The PDK used here is IHP SG13G2 with a modified .lib file: the timing, capacitance and power values were changed, while the .lef, .gds and wire RC files are unchanged. All results below are for the modified .lib, and differ from what the original PDK gives.

File: src/rtl/alu_entry_ctrl.sv
// Operand-entry controller for a switch/button driven ALU front panel.
// The user walks through A -> B -> OP with the "enter" button, launches
// the ALU, waits for completion (or a timeout) and then views the result.
// Handshake: alu_start is a one-cycle launch strobe; alu_done is a
// one-cycle completion strobe that only counts while in S_EXEC.
module alu_entry_ctrl #(
   parameter int WIDTH   = 8,
   parameter int LOCKOUT = 16,
   parameter int TIMEOUT = 255
) (
   input  logic             clock,
   input  logic             rst,
   input  logic             next_pulse,
   input  logic             back_pulse,
   input  logic [WIDTH-1:0] sw,
   input  logic             alu_done,
   output logic [WIDTH-1:0] op_a,
   output logic [WIDTH-1:0] op_b,
   output logic [2:0]       opcode,
   output logic             alu_start,
   output logic [2:0]       phase,
   output logic             result_valid,
   output logic             error
);

   typedef enum logic [2:0] {
      S_A    = 3'd0,
      S_B    = 3'd1,
      S_OP   = 3'd2,
      S_EXEC = 3'd3,
      S_SHOW = 3'd4
   } state_t;

   localparam int          LW      = (LOCKOUT > 0) ? $clog2(LOCKOUT + 1) : 1;
   localparam logic [15:0] TO_LAST = 16'(TIMEOUT - 1);

   state_t           state_q, state_d;
   logic [WIDTH-1:0] op_a_q, op_a_d;
   logic [WIDTH-1:0] op_b_q, op_b_d;
   logic [2:0]       opcode_q, opcode_d;
   logic             alu_start_q, alu_start_d;
   logic             result_valid_q, result_valid_d;
   logic             error_q, error_d;
   logic [LW-1:0]    lock_cnt_q, lock_cnt_d;
   logic [15:0]      to_cnt_q, to_cnt_d;

   logic             press;
   logic             accept;
   logic             is_back;

   // Press qualification, lockout countdown and the entry/exec state machine.
   always_comb begin
      state_d        = state_q;
      op_a_d         = op_a_q;
      op_b_d         = op_b_q;
      opcode_d       = opcode_q;
      alu_start_d    = 1'b0;
      result_valid_d = result_valid_q;
      error_d        = error_q;
      lock_cnt_d     = lock_cnt_q;
      to_cnt_d       = to_cnt_q;

      // Back wins when both buttons fire together.
      press   = next_pulse | back_pulse;
      is_back = back_pulse;
      // Presses while the ALU runs are dropped and never arm the lockout.
      accept  = press && (lock_cnt_q == '0) && (state_q != S_EXEC);

      if (accept) begin
         lock_cnt_d = LW'(LOCKOUT);
      end else if (lock_cnt_q != '0) begin
         lock_cnt_d = lock_cnt_q - 1'b1;
      end

      case (state_q)
         S_A: begin
            if (accept && !is_back) begin
               op_a_d  = sw;
               state_d = S_B;
            end
         end
         S_B: begin
            if (accept) begin
               if (is_back) begin
                  state_d = S_A;
               end else begin
                  op_b_d  = sw;
                  state_d = S_OP;
               end
            end
         end
         S_OP: begin
            if (accept) begin
               if (is_back) begin
                  state_d = S_B;
               end else begin
                  opcode_d    = sw[2:0];
                  alu_start_d = 1'b1;
                  to_cnt_d    = '0;
                  state_d     = S_EXEC;
               end
            end
         end
         S_EXEC: begin
            // A done strobe on the final allowed cycle still counts as success.
            if (alu_done) begin
               result_valid_d = 1'b1;
               error_d        = 1'b0;
               state_d        = S_SHOW;
            end else if (to_cnt_q == TO_LAST) begin
               result_valid_d = 1'b0;
               error_d        = 1'b1;
               state_d        = S_SHOW;
            end else begin
               to_cnt_d = to_cnt_q + 16'd1;
            end
         end
         S_SHOW: begin
            if (accept) begin
               result_valid_d = 1'b0;
               error_d        = 1'b0;
               state_d        = S_A;
            end
         end
         default: begin
            state_d = S_A;
         end
      endcase
   end

   // State and output registers with asynchronous active-low clear.
   always_ff @(posedge clock or negedge rst) begin
      if (!rst) begin
         state_q        <= S_A;
         op_a_q         <= '0;
         op_b_q         <= '0;
         opcode_q       <= '0;
         alu_start_q    <= 1'b0;
         result_valid_q <= 1'b0;
         error_q        <= 1'b0;
         lock_cnt_q     <= '0;
         to_cnt_q       <= '0;
      end else begin
         state_q        <= state_d;
         op_a_q         <= op_a_d;
         op_b_q         <= op_b_d;
         opcode_q       <= opcode_d;
         alu_start_q    <= alu_start_d;
         result_valid_q <= result_valid_d;
         error_q        <= error_d;
         lock_cnt_q     <= lock_cnt_d;
         to_cnt_q       <= to_cnt_d;
      end
   end

   assign op_a         = op_a_q;
   assign op_b         = op_b_q;
   assign opcode       = opcode_q;
   assign alu_start    = alu_start_q;
   assign phase        = state_q;
   assign result_valid = result_valid_q;
   assign error        = error_q;

endmodule

File: config.mk
export PLATFORM = ihp-sg13g2
export DESIGN_NAME = alu_entry_ctrl
export DESIGN_NICKNAME = d
export VERILOG_FILES = /design/src/rtl/alu_entry_ctrl.sv
export SDC_FILE = /design/constraint.sdc
export NUM_CORES = 1
export LEC_CHECK = 0
export BUFFER_PORTS_ARGS = -buffer_cell sg13g2_buf_2
export CAP_MARGIN = 20
export CORE_UTILIZATION = 45
export DETAILED_ROUTE_END_ITERATION = 12
export LIB_FILES = /design/modified/sg13g2_stdcell_typ_1p20V_25C.lib
export PLACE_DENSITY = 0.78
export SYNTH_ARGS = -nofsm -noshare
export SYNTH_HDL_FRONTEND = slang
export SYNTH_SLANG_ARGS = --single-unit
File: constraint.sdc
create_clock -name clock -period 3.7 [get_ports clock]
set_clock_uncertainty 0.1 [all_clocks]
set_input_delay 1.11 -clock clock [delete_from_list [all_inputs] [get_ports clock]]
set_output_delay 1.11 -clock clock [all_outputs]
set_load 0.01 [all_outputs]
File: ihp-sg13g2_excerpts/config.mk
# Excerpt of ihp-sg13g2/config.mk
# A value set with ?= is a default, which the design's own settings replace.
export DONT_USE_CELLS += \
sg13g2_lgcp_1 \
sg13g2_sighold \
sg13g2_slgcp_1 \
sg13g2_dfrbp_2
export CORE_MARGIN ?= 17.5
export PLACE_DENSITY ?= 0.65
export MIN_ROUTING_LAYER    ?= Metal2
export MAX_ROUTING_LAYER    ?= Metal5
File: ihp-sg13g2_excerpts/tech.lef
# Excerpt of ihp-sg13g2/lef/sg13g2_tech.lef
LAYER Metal1
  TYPE ROUTING ;
  DIRECTION HORIZONTAL ;
  PITCH 0.42 ;
  WIDTH 0.16 ;
END Metal1
LAYER Metal2
  TYPE ROUTING ;
  DIRECTION VERTICAL ;
  PITCH 0.48 ;
  WIDTH 0.20 ;
END Metal2
LAYER Metal3
  TYPE ROUTING ;
  DIRECTION HORIZONTAL ;
  PITCH 0.42 ;
  WIDTH 0.20 ;
END Metal3
LAYER Metal4
  TYPE ROUTING ;
  DIRECTION VERTICAL ;
  PITCH 0.48 ;
  WIDTH 0.20 ;
END Metal4
LAYER Metal5
  TYPE ROUTING ;
  DIRECTION HORIZONTAL ;
  PITCH 0.42 ;
  WIDTH 0.20 ;
END Metal5
# Excerpt of ihp-sg13g2/lef/sg13g2_stdcell.lef
SITE CoreSite
  CLASS CORE ;
  SIZE 0.48 BY 3.78 ;
END CoreSite
File: ihp-sg13g2_excerpts/setRC.tcl
# Excerpt of ihp-sg13g2/setRC.tcl
# Resistance in kohm and capacitance in pF, per um of wire. Final timing uses extracted values instead.
set_layer_rc -layer Metal2 -resistance 2.53519E-03 -capacitance 1.69121E-04
set_layer_rc -layer Metal3 -resistance 1.54329E-03 -capacitance 1.82832E-04
set_layer_rc -layer Metal4 -resistance 6.31424E-04 -capacitance 1.66454E-04
set_layer_rc -layer Metal5 -resistance 6.84051E-04 -capacitance 8.57431E-05
set_wire_rc -signal -resistance 2.07259E-03 -capacitance 1.73072E-04
set_wire_rc -clock -resistance 2.48603E-03 -capacitance 1.44812E-04
File: ihp-sg13g2_excerpts/modified/cells.lib
/* modified .lib (not the original values) */
/* Excerpt of the modified library that the flow read. It holds, for a selection of cell families,
   the type with the most instances after synthesis of the first run. Some cells of the worst setup
   path after layout of the first run are included. Delay tables are given for some arcs of that
   path, cut to the rows and columns near its slews and loads. The other tables are samples, cut to
   their first index points. Everything else is left out. */
/* /design/modified/sg13g2_stdcell_typ_1p20V_25C.lib (modified) */
library (sg13g2_stdcell_typ_1p20V_25C) {
  delay_model : table_lookup;
  capacitive_load_unit (1,pf);
  leakage_power_unit : "1pW";
  time_unit : "1ns";
  voltage_unit : "1V";
  nom_voltage : 1.2;
  power_lut_template (POWER_7x7ds1) {
    variable_1 : input_transition_time;
    variable_2 : total_output_net_capacitance;
  }
  lu_table_template (TIMING_DELAY_7x7ds1) {
    variable_1 : input_net_transition;
    variable_2 : total_output_net_capacitance;
  }
  power_lut_template (passive_POWER_7x1ds1) {
    variable_1 : input_transition_time;
  }
  cell (sg13g2_a21oi_1) {
    area : 9.072;
    cell_leakage_power : 116.767;
    pin (Y) {
      direction : "output";
      function : "!((A1*A2)+B1)";
      timing () {
        related_pin : "A1";
        timing_sense : negative_unate;
        timing_type : combinational;
        cell_rise (TIMING_DELAY_7x7ds1) {
          index_1 ("0.0186, 0.0966");
          index_2 ("0.001, 0.0234");
          values ( \
            "0.0525394, 0.200147", \
            "0.0813655, 0.236501" \
          );
        }
      }
    }
    pin (A1) {
      direction : "input";
      capacitance : 0.00322489;
    }
    pin (A2) {
      direction : "input";
      capacitance : 0.00326295;
    }
    pin (B1) {
      direction : "input";
      capacitance : 0.00307977;
    }
  }
  cell (sg13g2_and4_1) {
    area : 14.5152;
    cell_leakage_power : 229.383;
    pin (X) {
      direction : "output";
      function : "(A*B*C*D)";
      timing () {
        related_pin : "A";
        timing_sense : positive_unate;
        timing_type : combinational;
        cell_rise (TIMING_DELAY_7x7ds1) {
          index_1 ("0.0186, 0.0966");
          index_2 ("0.001, 0.0234, 0.039");
          values ( \
            "0.106956, 0.184851, 0.227685", \
            "0.135228, 0.213768, 0.256526" \
          );
        }
      }
    }
    pin (A) {
      direction : "input";
      capacitance : 0.00199061;
    }
    pin (B) {
      direction : "input";
      capacitance : 0.00209646;
    }
    pin (C) {
      direction : "input";
      capacitance : 0.0020926;
    }
    pin (D) {
      direction : "input";
      capacitance : 0.00209929;
    }
  }
  cell (sg13g2_buf_1) {
    area : 7.2576;
    pin (X) {
      direction : "output";
      function : "A";
      timing () {
        related_pin : "A";
        timing_sense : positive_unate;
        timing_type : combinational;
        cell_fall (TIMING_DELAY_7x7ds1) {
          index_1 ("0.0966, 0.174");
          index_2 ("0.0234, 0.039, 0.0648");
          values ( \
            "0.203254, 0.253232, 0.335371", \
            "0.233754, 0.283886, 0.366244" \
          );
        }
      }
    }
    pin (A) {
      direction : "input";
      capacitance : 0.00203705;
    }
  }
  cell (sg13g2_buf_2) {
    area : 9.072;
    cell_leakage_power : 279.579;
    pin (X) {
      direction : "output";
      function : "A";
      timing () {
        related_pin : "A";
        timing_sense : positive_unate;
        timing_type : combinational;
        cell_rise (TIMING_DELAY_7x7ds1) {
          index_1 ("0.0186, 0.0966, 0.174");
          index_2 ("0.001, 0.0468");
          values ( \
            "0.0801777, 0.180469", \
            "0.133717, 0.235554", \
            "0.168358, 0.272313" \
          );
        }
      }
    }
    pin (A) {
      direction : "input";
      capacitance : 0.00235733;
    }
  }
  cell (sg13g2_dfrbpq_1) {
    area : 48.9888;
    cell_leakage_power : 530.937;
    pin (Q) {
      direction : "output";
      function : "IQ";
      timing () {
        related_pin : "CLK";
        timing_sense : non_unate;
        timing_type : rising_edge;
        cell_rise (TIMING_DELAY_7x7ds1) {
          index_1 ("0.0186, 0.0966, 0.174");
          index_2 ("0.001, 0.0234");
          values ( \
            "0.186011, 0.263652", \
            "0.230721, 0.309045", \
            "0.261267, 0.339448" \
          );
        }
      }
    }
    pin (CLK) {
      direction : "input";
      capacitance : 0.00318513;
      internal_power () {
        rise_power (passive_POWER_7x1ds1) {
          index_1 ("0.0186, 0.0966, 0.174");
          values ( \
            "0.020547, 0.0198285, 0.0198776" \
          );
        }
      }
    }
    pin (D) {
      direction : "input";
      capacitance : 0.00163256;
    }
    pin (RESET_B) {
      direction : "input";
      capacitance : 0.00584966;
    }
    ff (IQ,IQN) {
      clear : "RESET_B'";
      clocked_on : "CLK";
      next_state : "D";
    }
  }
  cell (sg13g2_inv_1) {
    area : 5.4432;
    cell_leakage_power : 63.0032;
    pin (Y) {
      direction : "output";
      function : "!(A)";
    }
    pin (A) {
      direction : "input";
      capacitance : 0.00321154;
    }
  }
  cell (sg13g2_inv_2) {
    area : 7.2576;
    pin (Y) {
      direction : "output";
      function : "!(A)";
      timing () {
        related_pin : "A";
        timing_sense : negative_unate;
        timing_type : combinational;
        cell_rise (TIMING_DELAY_7x7ds1) {
          index_1 ("0.174, 0.3294");
          index_2 ("0.001, 0.0468");
          values ( \
            "0.0553775, 0.214541", \
            "0.0676356, 0.284197" \
          );
        }
      }
    }
    pin (A) {
      direction : "input";
      capacitance : 0.00635587;
    }
  }
  cell (sg13g2_mux2_1) {
    area : 18.144;
    cell_leakage_power : 403.996;
    pin (X) {
      direction : "output";
      function : "(!S*A0)+(S*A1)";
      timing () {
        related_pin : "A1";
        timing_sense : positive_unate;
        timing_type : combinational;
        cell_fall (TIMING_DELAY_7x7ds1) {
          index_1 ("0.0186, 0.0966");
          index_2 ("0.001, 0.0234, 0.039");
          values ( \
            "0.14743, 0.261087, 0.318113", \
            "0.195586, 0.310744, 0.368066" \
          );
        }
      }
      internal_power () {
        related_pin : "S";
        rise_power (POWER_7x7ds1) {
          index_1 ("0.0186, 0.0966");
          index_2 ("0.001, 0.0234, 0.039");
          values ( \
            "0.017972, 0.0187256, 0.01878", \
            "0.0177912, 0.0185065, 0.0186222" \
          );
        }
      }
    }
    pin (A0) {
      direction : "input";
      capacitance : 0.00236347;
    }
    pin (A1) {
      direction : "input";
      capacitance : 0.00245192;
    }
    pin (S) {
      direction : "input";
      capacitance : 0.00429276;
    }
  }
  cell (sg13g2_nand3_1) {
    area : 9.072;
    cell_leakage_power : 91.544;
    pin (Y) {
      direction : "output";
      function : "!(A*B*C)";
    }
    pin (A) {
      direction : "input";
      capacitance : 0.00348452;
    }
    pin (B) {
      direction : "input";
      capacitance : 0.00364148;
    }
    pin (C) {
      direction : "input";
      capacitance : 0.0036048;
    }
  }
  cell (sg13g2_nand4_1) {
    area : 10.8864;
    pin (Y) {
      direction : "output";
      function : "!(A*B*C*D)";
      timing () {
        related_pin : "C";
        timing_sense : negative_unate;
        timing_type : combinational;
        cell_fall (TIMING_DELAY_7x7ds1) {
          index_1 ("0.0186, 0.0966, 0.174, 0.3294");
          index_2 ("0.001, 0.0234");
          values ( \
            "0.0942357, 0.305966", \
            "0.12476, 0.341651", \
            "0.146088, 0.372672", \
            "0.177592, 0.428389" \
          );
        }
      }
    }
    pin (A) {
      direction : "input";
      capacitance : 0.00347395;
    }
    pin (B) {
      direction : "input";
      capacitance : 0.00364251;
    }
    pin (C) {
      direction : "input";
      capacitance : 0.00366517;
    }
    pin (D) {
      direction : "input";
      capacitance : 0.0036292;
    }
  }
  cell (sg13g2_nor2_1) {
    area : 7.2576;
    cell_leakage_power : 94.5328;
    pin (Y) {
      direction : "output";
      function : "!(A+B)";
      timing () {
        related_pin : "B";
        timing_sense : negative_unate;
        timing_type : combinational;
        cell_fall (TIMING_DELAY_7x7ds1) {
          index_1 ("0.174, 0.3294");
          index_2 ("0.001, 0.0234");
          values ( \
            "0.0709067, 0.200404", \
            "0.08953, 0.267227" \
          );
        }
      }
      internal_power () {
        related_pin : "B";
        rise_power (POWER_7x7ds1) {
          index_1 ("0.0186, 0.0966");
          index_2 ("0.001, 0.0234");
          values ( \
            "0.00343525, 0.00407778", \
            "0.00330696, 0.00368824" \
          );
        }
      }
    }
    pin (A) {
      direction : "input";
      capacitance : 0.00249336;
    }
    pin (B) {
      direction : "input";
      capacitance : 0.00239363;
    }
  }
  cell (sg13g2_nor2b_1) {
    area : 9.072;
    pin (Y) {
      direction : "output";
      function : "!(A+!B_N)";
      timing () {
        related_pin : "B_N";
        timing_sense : positive_unate;
        timing_type : combinational;
        cell_rise (TIMING_DELAY_7x7ds1) {
          index_1 ("0.0186, 0.0966, 0.174");
          index_2 ("0.001, 0.0234");
          values ( \
            "0.0934578, 0.264159", \
            "0.137058, 0.308081", \
            "0.165086, 0.336344" \
          );
        }
      }
    }
    pin (A) {
      direction : "input";
      capacitance : 0.00239725;
    }
    pin (B_N) {
      direction : "input";
      capacitance : 0.00185806;
    }
  }
  cell (sg13g2_o21ai_1) {
    area : 9.072;
    cell_leakage_power : 157.034;
    pin (Y) {
      direction : "output";
      function : "!((A1+A2)*B1)";
      timing () {
        related_pin : "A1";
        timing_sense : negative_unate;
        timing_type : combinational;
        cell_rise (TIMING_DELAY_7x7ds1) {
          index_1 ("0.0186, 0.0966");
          index_2 ("0.001, 0.0234, 0.039");
          values ( \
            "0.0621626, 0.207973, 0.307815", \
            "0.0886739, 0.23811, 0.338215" \
          );
        }
      }
    }
    pin (A1) {
      direction : "input";
      capacitance : 0.00367499;
    }
    pin (A2) {
      direction : "input";
      capacitance : 0.00364125;
    }
    pin (B1) {
      direction : "input";
      capacitance : 0.0034985;
    }
  }
  cell (sg13g2_or3_1) {
    area : 12.7008;
    cell_leakage_power : 123.142;
    pin (X) {
      direction : "output";
      function : "(A+B+C)";
      timing () {
        related_pin : "A";
        timing_sense : positive_unate;
        timing_type : combinational;
        cell_rise (TIMING_DELAY_7x7ds1) {
          index_1 ("0.0186, 0.0966");
          index_2 ("0.001, 0.0234, 0.039");
          values ( \
            "0.0574552, 0.117655, 0.156557", \
            "0.0938434, 0.154395, 0.193261" \
          );
        }
      }
    }
    pin (A) {
      direction : "input";
      capacitance : 0.00225698;
    }
    pin (B) {
      direction : "input";
      capacitance : 0.00219904;
    }
    pin (C) {
      direction : "input";
      capacitance : 0.00209068;
    }
  }
  cell (sg13g2_xnor2_1) {
    area : 14.5152;
    cell_leakage_power : 278.517;
    pin (Y) {
      direction : "output";
      function : "!(A^B)";
      timing () {
        related_pin : "A";
        timing_sense : non_unate;
        timing_type : combinational;
        cell_rise (TIMING_DELAY_7x7ds1) {
          index_1 ("0.0186, 0.0966, 0.174");
          index_2 ("0.001, 0.0234, 0.039");
          values ( \
            "0.056028, 0.192007, 0.284637", \
            "0.0843959, 0.22514, 0.318145", \
            "0.102019, 0.253758, 0.347566" \
          );
        }
      }
    }
    pin (A) {
      direction : "input";
      capacitance : 0.00702724;
    }
    pin (B) {
      direction : "input";
      capacitance : 0.00636039;
    }
  }
}
# results with the modified .lib
Yosys cells after proc, flatten, opt, wreduce, memory -nomap -nowiden
Index checks and enable logic that the tools add are counted.

storage, ports and cells
  bits in latches = 0
  RAM bits = 0
  bits in read-only memories = 0
  logic and storage cells = 69
  memories kept = 0
  input bits = 13
  bits in registers = 46

cells by class
  multipliers = 0
  $add $sub $neg = 2
  eq/ne operators = 14
  divide/modulo/power cells = 0
  $lt $le $gt $ge = 0
  muxes and demuxes = 26
  shift operators = 0
  reductions and logical operators = 16
  bitwise logic cells = 2

operators by type and width
  cell                                                                     number
  16-bit two-way mux                                                       4
  16-bit case mux with 2 select lines                                      1
  3-bit two-way mux                                                        6
  16-bit by 1-bit adder with 16-bit output, second input constant          1
  16-bit by 8-bit equality test with 1-bit output, second input constant   1
  3-bit case mux with 5 select lines                                       1
  2-bit inequality test, second input constant                             7
  5-bit two-way mux                                                        2
  5-bit AND reduction                                                      2
  3-bit AND reduction                                                      3
  1-bit two-way mux                                                        8
  3-bit by 2-bit equality test with 1-bit output, second input constant    2
  2-bit nonzero test                                                       3
  5-bit zero test                                                          1
  5-bit nonzero test                                                       1
  5-bit by 1-bit subtractor with 5-bit output, second input constant       1
  2-bit two-way mux                                                        2
  1-bit case mux with 2 select lines                                       2
  3-bit by 1-bit equality test with 1-bit output, second input constant    1
  3-bit equality test, second input constant                               1
  1-bit logical AND                                                        3
  3-bit zero test                                                          1
  3-bit by 2-bit inequality test with 1-bit output, second input constant  1
  3-bit inequality test, second input constant                             1
  4 further kinds                                                          4

Logic depth before layout (Yosys ltp)
Gate-level depths: netlist of the first run.

  depth in word-level cells = 6
  mapped depth = 6
  gate-level depth less buffers = 5

Worst setup path before layout of the first run
Ideal clock, no wire load.

  path type = input to register
  start point = input alu_done
  end point = register to_cnt_q[14]
  required time = 3454 ps
  stages on the path = 4
  setup slack = 1372 ps
  buffers on the path = 0
  arrival time = 2082 ps
  cell sequence = nand2b_1 -> nor4_2 -> nand3_1 -> mux2_1

on the way
  word-level cells in the longest chain between the ends = 2

RTL lines
  what                             line  text
  start, declared                  16    input logic alu_done,
  2-bit inequality test (no line)  --
  5-bit AND reduction (no line)    --
  end signal, assigned             152   to_cnt_q <= to_cnt_d;
  end, declared                    45    logic [15:0] to_cnt_q, to_cnt_d;

No other way between the ends.
A chain may end at the register's enable or synchronous reset.

Worst setup path after layout of the first run
  start point = input next_pulse
  end point = register to_cnt_q[7]

on the way
  word-level cells in the longest chain between the ends = 5

RTL lines
  what                             line  text
  start, declared                  13    input logic next_pulse,
  1-bit OR                         64    press = next_pulse | back_pulse;
  1-bit logical AND (2 in a row)   67    accept = press && (lock_cnt_q == '0) && (state_q != S_EXEC);
  2-bit inequality test (no line)  --
  5-bit AND reduction (no line)    --

No other way between the ends.

Cells and area after synthesis of the first run, for the excerpt's cell types
cells by type
  library cell      number  area (sq um)
  dfrbpq_1          46      2253.5
  mux2_1            23      417.3
  nor2_1            19      137.9
  o21ai_1           10      90.7
  nand3_1           9       81.6
  inv_1             9       49.0
  xnor2_1           7       101.6
  a21oi_1           7       63.5
  or3_1             5       63.5
  and4_1            4       58.1
  nand4_1           4       43.5
  nor2b_1           4       36.3
  buf_2             3       27.2
  buf_1             2       14.5
  inv_2             1       7.3
  other types (17)  48      524.3
  all cells         201     3969.9

Cell delays on the worst setup path of the routed design of the first run
With extracted wires. A load is pins plus wire; the timer also models wire resistance, so a delay can differ from the table's value at that load.

launch
  path type = input to register
  input arrival = 1.1100 ns

arc by arc
  library cell  arc       edge in and out  input wire delay (ns)  input transition (ns)  fanout  load capacitance (pF)  arc delay (ns)
  buf_2         A -> X    rise -> rise     0.0000                 0.0001                 2       0.0053                 0.0769
  nor2b_1       B_N -> Y  rise -> rise     0.0000                 0.0314                 3       0.0129                 0.1913
  nand4_1       C -> Y    rise -> fall     0.0001                 0.1605                 1       0.0025                 0.1577
  buf_1         A -> X    fall -> fall     0.0000                 0.1102                 8       0.0411                 0.2647
  inv_2         A -> Y    fall -> rise     0.0009                 0.1893                 8       0.0312                 0.1651
  buf_1         A -> X    rise -> rise     0.0003                 0.1405                 8       0.0324                 0.2666
  nor2_1        B -> Y    rise -> fall     0.0002                 0.1977                 1       0.0034                 0.0887
  mux2_1        A1 -> X   fall -> fall     0.0000                 0.0628                 1       0.0020                 0.1800

at the end point
  arrival time = 2.5026 ns
  required time = 3.8053 ns
  setup slack = 1.3027 ns

# results with the modified .lib
==> metrics.cfg, run 1 <==
[logic_synthesis]
yosys.area.top_type_share = 0.568
synth_area_leader_cell = dfrbpq_1
seq_area_frac_synth = 0.568
ys_seq_elements = 46
synth.avg_cell_area_um2 = 19.8
ys_types = 32
netlist_area_um2 = 3970
yosysWarnings = 1
postSynthCellCount = 201
synthTopCellsByArea = dfrbpq_1 57%, mux2_1 11%, nor2_1 3.5%
syn_nets = 214

[floorplan]
die_h_um = 129
coreArea_um2 = 8490
initial_core_util = 0.468
die-area_um2 = 16600
std_cell_rows = 24
fp.dieW_um = 129
boundaryPins = 38
n_tap_cell = 0

[cts]
cts_root_buffer = buf_4
cts_tree = done
post-cts-setup-buffers = 0
cts.path.max_buffers = 2
htreeDepth = 3
clock-sinks = 46
clk_pin_slew_ns = 0.06
ctsResizeCount = 0
ctsHoldBuffers = 0
numCtsBuffers = 9
clk_latency_ns = 0.34

[min_path]
hold_class = flip-flop to flip-flop

[sta]
drv_fanout = 0
hold_slack_ns = 0.261
setup_viol = 0
fin_crit_ns = 2.40
rsz0062_at_grt = no
max_freq_mhz = 417
hold_viol_final = 0
maxSlewViolCount = 0
min_period_over_period = 0.648
fin_tns_setup_ns = 0
max-slew-margin-rel = 0.817
tightest_slew_ns = 0.458

[pwr]
p_per_area_nw_per_um2 = 505
ir_worst_vdd_uv = 3510
power_leakage_uw = 0.387

[outcome]
status = finished, final reports clean

[drt]
drt-total-wl_mm = 6.32
drt-initial-drc-count = 102
ant_nets = 0
wl_metal2_mm = 3.27
route.vias.total = 1589
via_per_inst = 6.28
metal4_wirelength_um = 73
drt_first_pass_iters = 4
post_drt_wl_per_cell_um = 25.0
wl_metal3_mm = 2.98
drc_errors = 0

[setup_path]
worstSetupStartpointType = input port
cp_data_arrival_time_ns = 2.50
path_class = input port to flip-flop
crit_path_end_kind = flip-flop
crit_required_ns = 3.81
cp_max_fo = 8

[layout]
diodes = 0
final_cell_mix = 46 x dfrbpq_1, 37 x buf_2, 23 x mux2_1, 19 x nor2_1, 11 x buf_4
area_delta_synth_final_pct = 12.9
final_common_cell = dfrbpq_1
seqCellArea_um2 = 2250
multi_input_area_um2 = 1600
drive_gt1_frac = 0.209
n_fill_cell = 464
post-route-util = 0.528
instances_no_fill = 253
nets = 266

[placement]
placed_cells = 242
port_buffers = 37
gp_congestion = 0.464
dp_hpwl_mm = 4.85

[global_routing]
antenna_found_initial = 0
grt_pass1_wl_mm = 10.2
grt-ovfl-total = 0
grt_usage = 0.0555
grt_pass1_vias = 1693
grt_max_degree = 9

[run]
drv_cap = 0

## flip-flops by register name, summed over array words and instances, names as in the netlist
register	cells
lock_cnt_q	5
opcode	3
error	1
to_cnt_q	16
op_b	8
alu_start	1
phase	3
result_valid	1
op_a	8
## where the power goes
part	internal (µW)	switching [µW]	total (µW)
clock	134	108	242
combinational	219	138	357
sequential	1600	62.4	1660
## logic make-up after synthesis
group	after synthesis	synth area share
xor+xnor	8	0.0293
mux	23	0.105
buf+inv	16	0.0283
flops	46	0.568
compound gates	24	0.0621
simple gates	84	0.207
## area by class of cell
cell class,count,area share
flip-flops and latches,46,0.503
clock buffers,11,0.0356
repair buffers,47,0.0911
multi-input cells,139,0.358
inverters,10,0.0126
## cell usage after synthesis
library cell  number
nand2_1            8
a21oi_1            7
a22oi_1            1
buf_1              2
or4_1              4
xor2_1             1
or3_2              1
inv_2              1
and4_1             4
a21o_1             3
nand2b_1           4
and2_1             4
xnor2_1            7
dfrbpq_1          46
nand3b_1           1
nor4_2             1
nor2b_1            4
and3_1             2
buf_4              1
nor3_1             5
nor2_1            19
a221oi_1           3
or2_1              2
nand2_2            2
nor4_1             5
nand4_1            4
mux2_1            23
nand3_1            9
or3_1              5
buf_2              3
inv_1              9
o21ai_1           10
## worst max-delay path, cell delays in order
cell,delay (ns)
buf_2,0.08
nor2b_1,0.19
nand4_1,0.16
buf_1,0.26
inv_2,0.17
buf_1,0.27
nor2_1,0.09
mux2_1,0.18
## through the flow
step	setup WS, ns	total power (µW)	area [µm²]
2_1_floorplan	1.37	1910	3970
3_3_place_gp	0.981	2040	4320
3_5_place_dp	0.943	2050	4320
4_1_cts	1.32	2270	4480
5_1_grt	1.22	2330	4480
6_report	1.30	2260	4480
## path summary, 6_finish.rpt
kind                       slack [ns]  cells past startpoint            end           from
max in group asynchronous        1.67                      3        op_a[5]            rst
hold reg to reg                  0.26                      1  lock_cnt_q[1]  lock_cnt_q[1]
setup reg to reg                 1.66                      7    to_cnt_q[7]       phase[1]
min in group asynchronous        0.95                      1    to_cnt_q[5]            rst
hold / removal                   0.26                      1  lock_cnt_q[1]  lock_cnt_q[1]
setup / recovery                 1.30                      8    to_cnt_q[7]     next_pulse
## layer usage
layer / share of wire / up-vias / global-route usage
Metal5: 0 / - / 0
Metal4: 0.012 / 0 / 0
Metal3: 0.47 / 21 / 0.0926
Metal2: 0.52 / 714 / 0.134
Metal1: - / 854 / -
(Power assumes the default switching activity.)
==> run 2, diff against run 1 <==
--- a/config.mk
+++ b/config.mk
@@ -5,6 +5,7 @@
 export SDC_FILE = /design/constraint.sdc
 export NUM_CORES = 1
 export LEC_CHECK = 0
+export ABC_AREA = 1
 export BUFFER_PORTS_ARGS = -buffer_cell sg13g2_buf_2
 export CAP_MARGIN = 20
 export CORE_UTILIZATION = 45
==> constraint.sdc (replaced) <==
create_clock -name clock -period 2.3 [get_ports clock]
set_clock_uncertainty 0.1 [all_clocks]
set_input_delay 0.69 -clock clock [delete_from_list [all_inputs] [get_ports clock]]
set_output_delay 0.69 -clock clock [all_outputs]
set_load 0.01 [all_outputs]
# results with the modified .lib
==> metrics.cfg, run 2 <==
[outcome]
status = finished, final reports clean  ; unchanged

[sta]
hold_viol_final = 0  ; unchanged
rsz0062_at_grt = no  ; unchanged
setup_viol = 0  ; unchanged
max-slew-margin-rel = 0.846  ; was 0.817
maxSlewViolCount = 0  ; unchanged
max_freq_mhz = 498
tightest_slew_ns = 0.386  ; was 0.458 ns
fin_crit_ns = 2.01
fin_tns_setup_ns = 0  ; unchanged
min_period_over_period = 0.873
drv_fanout = 0  ; unchanged

[drt]
ant_nets = 0  ; unchanged
route.vias.total = 1882  ; was 1589
drt-total-wl_mm = 6.87  ; was 6.32 mm
wl_metal2_mm = 3.40  ; was 3.27 mm
drt-initial-drc-count = 109  ; was 102
post_drt_wl_per_cell_um = 20.8  ; was 25.0 µm
metal4_wirelength_um = 168  ; was 73 µm
drt_first_pass_iters = 4  ; unchanged
via_per_inst = 5.69  ; was 6.28
wl_metal3_mm = 3.30  ; was 2.98 mm
drc_errors = 0  ; unchanged

[pwr]
ir_worst_vdd_uv = 8190  ; was 3510 µV
power_leakage_uw = 0.373  ; was 0.387 µW
p_per_area_nw_per_um2 = 863  ; was 505 nW/µm²
finalPower_uw = 4030  ; was 2260 µW

[cts]
clk_latency_ns = 0.35  ; was 0.34 ns
post-cts-setup-buffers = 0  ; unchanged
ctsResizeCount = 0  ; unchanged
clock-sinks = 46  ; unchanged
cts_tree = done  ; unchanged
clk_pin_slew_ns = 0.07  ; was 0.06 ns
htreeDepth = 3  ; unchanged
ctsHoldBuffers = 0  ; unchanged
cts.path.max_buffers = 2  ; unchanged
cts_root_buffer = buf_4  ; unchanged
numCtsBuffers = 9  ; unchanged

[floorplan]
die_h_um = 131  ; was 129 µm
die-area_um2 = 17000  ; was 16600 µm²
coreArea_um2 = 8620  ; was 8490 µm²
std_cell_rows = 24  ; unchanged
initial_core_util = 0.476  ; was 0.468
boundaryPins = 38  ; unchanged
fp.dieW_um = 131  ; was 129 µm
n_tap_cell = 0  ; unchanged

[placement]
dp_hpwl_mm = 5.47  ; was 4.85 mm
port_buffers = 37  ; unchanged
gp_congestion = 0.522  ; was 0.464

[logic_synthesis]
yosysWarnings = 1  ; unchanged
postSynthCellCount = 269  ; was 201
synth_most_common_cell = nand2_1  ; was dfrbpq_1
netlist_area_um2 = 4110  ; was 3970 µm²
synthTopCellsByArea = dfrbpq_1 55%, o21ai_1 11%, nand2_1 9.7%  ; was dfrbpq_1 57%, mux2_1 11%, nor2_1 3.5%
yosys.area.top_type_share = 0.549  ; was 0.568
ys_seq_elements = 46  ; unchanged
synth.avg_cell_area_um2 = 15.3  ; was 19.8 µm²
ys_types = 25  ; was 32
synth_area_leader_cell = dfrbpq_1  ; unchanged
syn_nets = 282  ; was 214
synth_common_cells = 55 x nand2_1, 50 x o21ai_1, 46 x dfrbpq_1  ; was 46 x dfrbpq_1, 23 x mux2_1, 19 x nor2_1
seq_area_frac_synth = 0.549  ; was 0.568
synth_flop_cell = dfrbpq_1  ; unchanged

[setup_path]
worst_r2r_path_depth = 10  ; was 7
path_class = flip-flop to flip-flop  ; was input port to flip-flop
worstSetupStartpointType = flip-flop  ; was input port
cp_max_fo = 6  ; was 8
crit_required_ns = 2.40  ; was 3.81 ns
worst_r2r_startpoint = lock_cnt_q[1]  ; was phase[1]
timing.critical_path.from = lock_cnt_q[1]  ; was next_pulse
crit_path_end_kind = flip-flop  ; unchanged
cp_data_arrival_time_ns = 2.11  ; was 2.50 ns

[layout]
n_fill_cell = 492  ; was 464
area_delta_synth_final_pct = 13.6  ; was 12.9%
multi_input_area_um2 = 1500  ; was 1600 µm²
final_cell_mix = 55 x nand2_1, 50 x o21ai_1, 46 x dfrbpq_1, 45 x buf_2, 43 x inv_1  ; was 46 x dfrbpq_1, 37 x buf_2, 23 x mux2_1, 19 x nor2_1, 11 x buf_4
diodes = 0  ; unchanged
nets = 344  ; was 266
drive_gt1_frac = 0.208  ; was 0.209
regMostFlops = to_cnt_q  ; unchanged
final_common_cell = nand2_1  ; was dfrbpq_1
seqCellArea_um2 = 2250  ; unchanged
largest_register_ffs = 16  ; unchanged

[min_path]
worstHoldPathCells = 2  ; was 1
holdCritStartpoint = lock_cnt_q[2]  ; was lock_cnt_q[1]
hold_class = flip-flop to flip-flop  ; unchanged

[global_routing]
grt_usage = 0.0583  ; was 0.0555
grt_pass1_wl_mm = 11.3  ; was 10.2 mm
antenna_found_initial = 0  ; unchanged
grt-ovfl-total = 0  ; unchanged
grt_max_degree = 9  ; unchanged
grt_pass1_vias = 1884  ; was 1693

[run]
drv_cap = 0  ; unchanged

-- run 2: cell count changes after synthesis, moves of 5 or more --
| cell | change |
|---|---|
| or3_1 | -5 |
| mux2_1 | -23 |
| inv_1 | +34 |
| o21ai_1 | +40 |
| nor2_2 | +6 |
| nand2_1 | +47 |
| xnor2_1 | -6 |
-- run 2: metal layers --
layer | share of wire | global-route usage | vias up
Metal5 | 0 | 0 | -
Metal3 | 0.48 | 0.0964 | 32
Metal1 | - | - | 1015
Metal2 | 0.49 | 0.143 | 835
Metal4 | 0.024 | 0 | 0
-- run 2: worst max-delay path: stages (launching register included) --
cell      delay, ns
dfrbpq_1       0.26
nor3_2         0.17
nand2b_2       0.11
nor2_2         0.17
nand2_2        0.12
nor2_2         0.15
nand2_2        0.14
o21ai_1        0.21
buf_1          0.27
nand2_1        0.11
o21ai_1        0.05
-- run 2: worst paths after layout --
path | end | slack (ns)
worst max-delay path | to_cnt_q[13] | 0.29
worst min-delay path | lock_cnt_q[2] | 0.25
worst max register to register | to_cnt_q[13] | 0.29
worst min register to register | lock_cnt_q[2] | 0.25
max in group asynchronous | opcode[0] | 1.01
min in group asynchronous | to_cnt_q[9] | 0.52
-- run 2: where the power goes --
| part | internal (µW) | total (µW) | switching, µW |
|---|---|---|---|
| clock network | 216 | 395 | 179 |
| registers | 2750 | 2870 | 123 |
| logic | 406 | 759 | 353 |
-- run 2: area by class of cell --
| cell class | instances | area share |
|---|---|---|
| Timing Repair Buffer | 57 | 0.110 |
| Multi-Input combinational cell | 173 | 0.321 |
| Inverter | 44 | 0.0517 |
| Clock buffer | 11 | 0.0342 |
| Sequential cell | 46 | 0.483 |
-- run 2: per-stage QoR --
step | std cells | setup slack, ns | utilization | area (µm²) | hold WS (ns)
floorplan | 269 | 0.391 | - | 4110 | 0.214
global route | 331 | 0.0312 | 0.541 | 4660 | 0.274
detailed placement | 320 | 0.0622 | 0.523 | 4510 | 0.233
finish | 331 | 0.291 | 0.541 | 4660 | 0.250
global placement | 320 | 0.127 | 0.523 | 4510 | 0.233
CTS | 331 | 0.279 | 0.541 | 4660 | 0.255
-- run 2: cell families after synthesis --
group | synth area share
AOI/OAI and AO/OA | 0.139
xor gates and xnor gates | 0.00707
buffers and inverters | 0.0862
DFF | 0.549
and+or+nand+nor | 0.219
==> run 3, diff against run 2 <==
--- a/config.mk
+++ b/config.mk
@@ -8,6 +8,7 @@
 export ABC_AREA = 1
 export BUFFER_PORTS_ARGS = -buffer_cell sg13g2_buf_2
 export CAP_MARGIN = 20
+export CORE_ASPECT_RATIO = 1.5
 export CORE_UTILIZATION = 45
 export DETAILED_ROUTE_END_ITERATION = 12
 export LIB_FILES = /design/modified/sg13g2_stdcell_typ_1p20V_25C.lib
# results with the modified .lib
==> metrics.cfg, run 3 (synthesis results as in run 2) <==
[floorplan]
std_cell_rows = 30  ; was 24
die_h_um = 152  ; was 131 µm
coreArea_um2 = 8760  ; was 8620 µm²
n_tap_cell = 0  ; unchanged
boundaryPins = 38  ; unchanged
initial_core_util = 0.469  ; was 0.476
fp.dieW_um = 113  ; was 131 µm
die-area_um2 = 17200  ; was 17000 µm²

[outcome]
status = finished, final reports clean  ; unchanged

[pwr]
finalPower_uw = 4020  ; was 4030 µW
power_leakage_uw = 0.384  ; was 0.373 µW
ir_worst_vdd_uv = 9220  ; was 8190 µV
p_per_area_nw_per_um2 = 865  ; was 863 nW/µm²

[global_routing]
grt_pass1_vias = 1815  ; was 1884
grt_max_degree = 9  ; unchanged
grt_usage = 0.0579  ; was 0.0583
antenna_found_initial = 0  ; unchanged
grt_pass1_wl_mm = 11.1  ; was 11.3 mm
grt-ovfl-total = 0  ; unchanged

[cts]
clk_latency_ns = 0.35  ; about the same
ctsResizeCount = 0  ; unchanged
post-cts-setup-buffers = 0  ; unchanged
htreeDepth = 3  ; unchanged
cts_tree = done  ; unchanged
clk_pin_slew_ns = 0.07  ; about the same
clock-sinks = 46  ; unchanged
cts_root_buffer = buf_4  ; unchanged
ctsHoldBuffers = 0  ; unchanged
numCtsBuffers = 9  ; unchanged
cts.path.max_buffers = 2  ; unchanged

[setup_path]
worst_r2r_startpoint = lock_cnt_q[1]  ; unchanged
cp_max_fo = 8  ; was 6
crit_chain = nor3_2 -> nand2b_2 -> nor2_2 -> nand2_2 -> nor2_2 -> nand2_2 -> nor2_2 -> buf_2 -> nand2_1 -> o21ai_1  ; was nor3_2 -> nand2b_2 -> nor2_2 -> nand2_2 -> nor2_2 -> nand2_2 -> o21ai_1 -> buf_1 -> nand2_1 -> o21ai_1
timing.critical_path.from = lock_cnt_q[1]  ; unchanged
crit_family = simple AND/OR/NAND/NOR gates  ; unchanged
cp_data_arrival_time_ns = 2.08  ; was 2.11 ns
crit_path_end_kind = flip-flop  ; unchanged
crit_required_ns = 2.39  ; was 2.40 ns
critPathBufInv = 1  ; unchanged
cpMaxStageDelayCell = dfrbpq_1  ; was buf_1
cpPeakStageDelay_ns = 0.27  ; about the same
path_class = flip-flop to flip-flop  ; unchanged
cp_common_cell = nor2_2
worstSetupStartpointType = flip-flop  ; unchanged

[sta]
max-slew-margin-rel = 0.838  ; was 0.846
maxSlewViolCount = 0  ; unchanged
fin_crit_ns = 1.99  ; was 2.01 ns
max_freq_mhz = 502  ; was 498 MHz
drv_fanout = 0  ; unchanged
min_period_over_period = 0.867  ; was 0.873
hold_viol_final = 0  ; unchanged
fin_tns_setup_ns = 0  ; unchanged
setup_viol = 0  ; unchanged
tightest_slew_ns = 0.405  ; was 0.386 ns
rsz0062_at_grt = no  ; unchanged

[drt]
drt-total-wl_mm = 6.91  ; was 6.87 mm
ant_nets = 0  ; unchanged
drt-initial-drc-count = 102  ; was 109
post_drt_wl_per_cell_um = 20.7  ; was 20.8 µm
via_per_inst = 5.69  ; about the same
drt_first_pass_iters = 4  ; unchanged
route.vias.total = 1895  ; was 1882
drc_errors = 0  ; unchanged

[layout]
diodes = 0  ; unchanged
area_delta_synth_final_pct = 13.3  ; was 13.6%
post-route-util = 0.531  ; was 0.541
regMostFlops = to_cnt_q  ; unchanged
largest_register_ffs = 16  ; unchanged
nets = 346  ; was 344
final_common_cell = nand2_1  ; unchanged
drive_gt1_frac = 0.189  ; was 0.208
final_cell_mix = 55 x nand2_1, 50 x o21ai_1, 46 x dfrbpq_1, 43 x inv_1, 40 x buf_2  ; was 55 x nand2_1, 50 x o21ai_1, 46 x dfrbpq_1, 45 x buf_2, 43 x inv_1

[placement]
gp_congestion = 0.452  ; was 0.522
port_buffers = 37  ; unchanged
dp_hpwl_mm = 5.46  ; was 5.47 mm

[min_path]
holdCritStartpoint = lock_cnt_q[2]  ; unchanged
hold_class = flip-flop to flip-flop  ; unchanged

[run]
drv_cap = 0  ; unchanged

run 3: worst paths after layout:
check | to | slack (ns) | depth (start not counted)
max in group asynchronous | op_a[7] | 0.92 | 3
worst max register to register | op_a[5] | 0.31 | 10
worst min register to register | lock_cnt_q[2] | 0.26 | 2
worst min-delay path | lock_cnt_q[2] | 0.26 | 2
min in group asynchronous | to_cnt_q[2] | 0.56 | 1
worst max-delay path | op_a[5] | 0.31 | 10
run 3: where the power goes:
group          internal [µW]  switching, µW
Sequential              2750            120
Combinational            401            355
Clock                    216            184
run 3: routing by layer:
layer	vias to the layer above	global-route usage	wire length, µm
Metal2	848	0.157	3890
Metal5	-	0	0
Metal3	26	0.0807	2820
Metal4	0	0.00107	204
Metal1	1021	-	-
run 3: layout make-up:
cell class	instances	area (µm²)
clock buffer	11	160
fill	510	4110
inverter	44	241
multi-input combinational	173	1500
sequential	46	2250
timing repair buffer	59	501
run 3: metrics by stage:
step	cells	instance area [µm²]	hold slack [ns]	setup WS (ns)
6_report	333	4650	0.259	0.307
5_1_grt	333	4650	0.288	0.0671
4_1_cts	333	4650	0.263	0.300
3_5_place_dp	322	4490	0.239	0.166
3_3_place_gp	322	4490	0.224	0.247
2_1_floorplan	269	4110	0.214	0.391
run 3: worst register-to-register path: cells and delay by family, from the launching register on:
kind / cells / stage delay, ns
simple gates: 8 / 1.16
flops: 1 / 0.27
buf+inv: 1 / 0.26
compound gates: 1 / 0.05
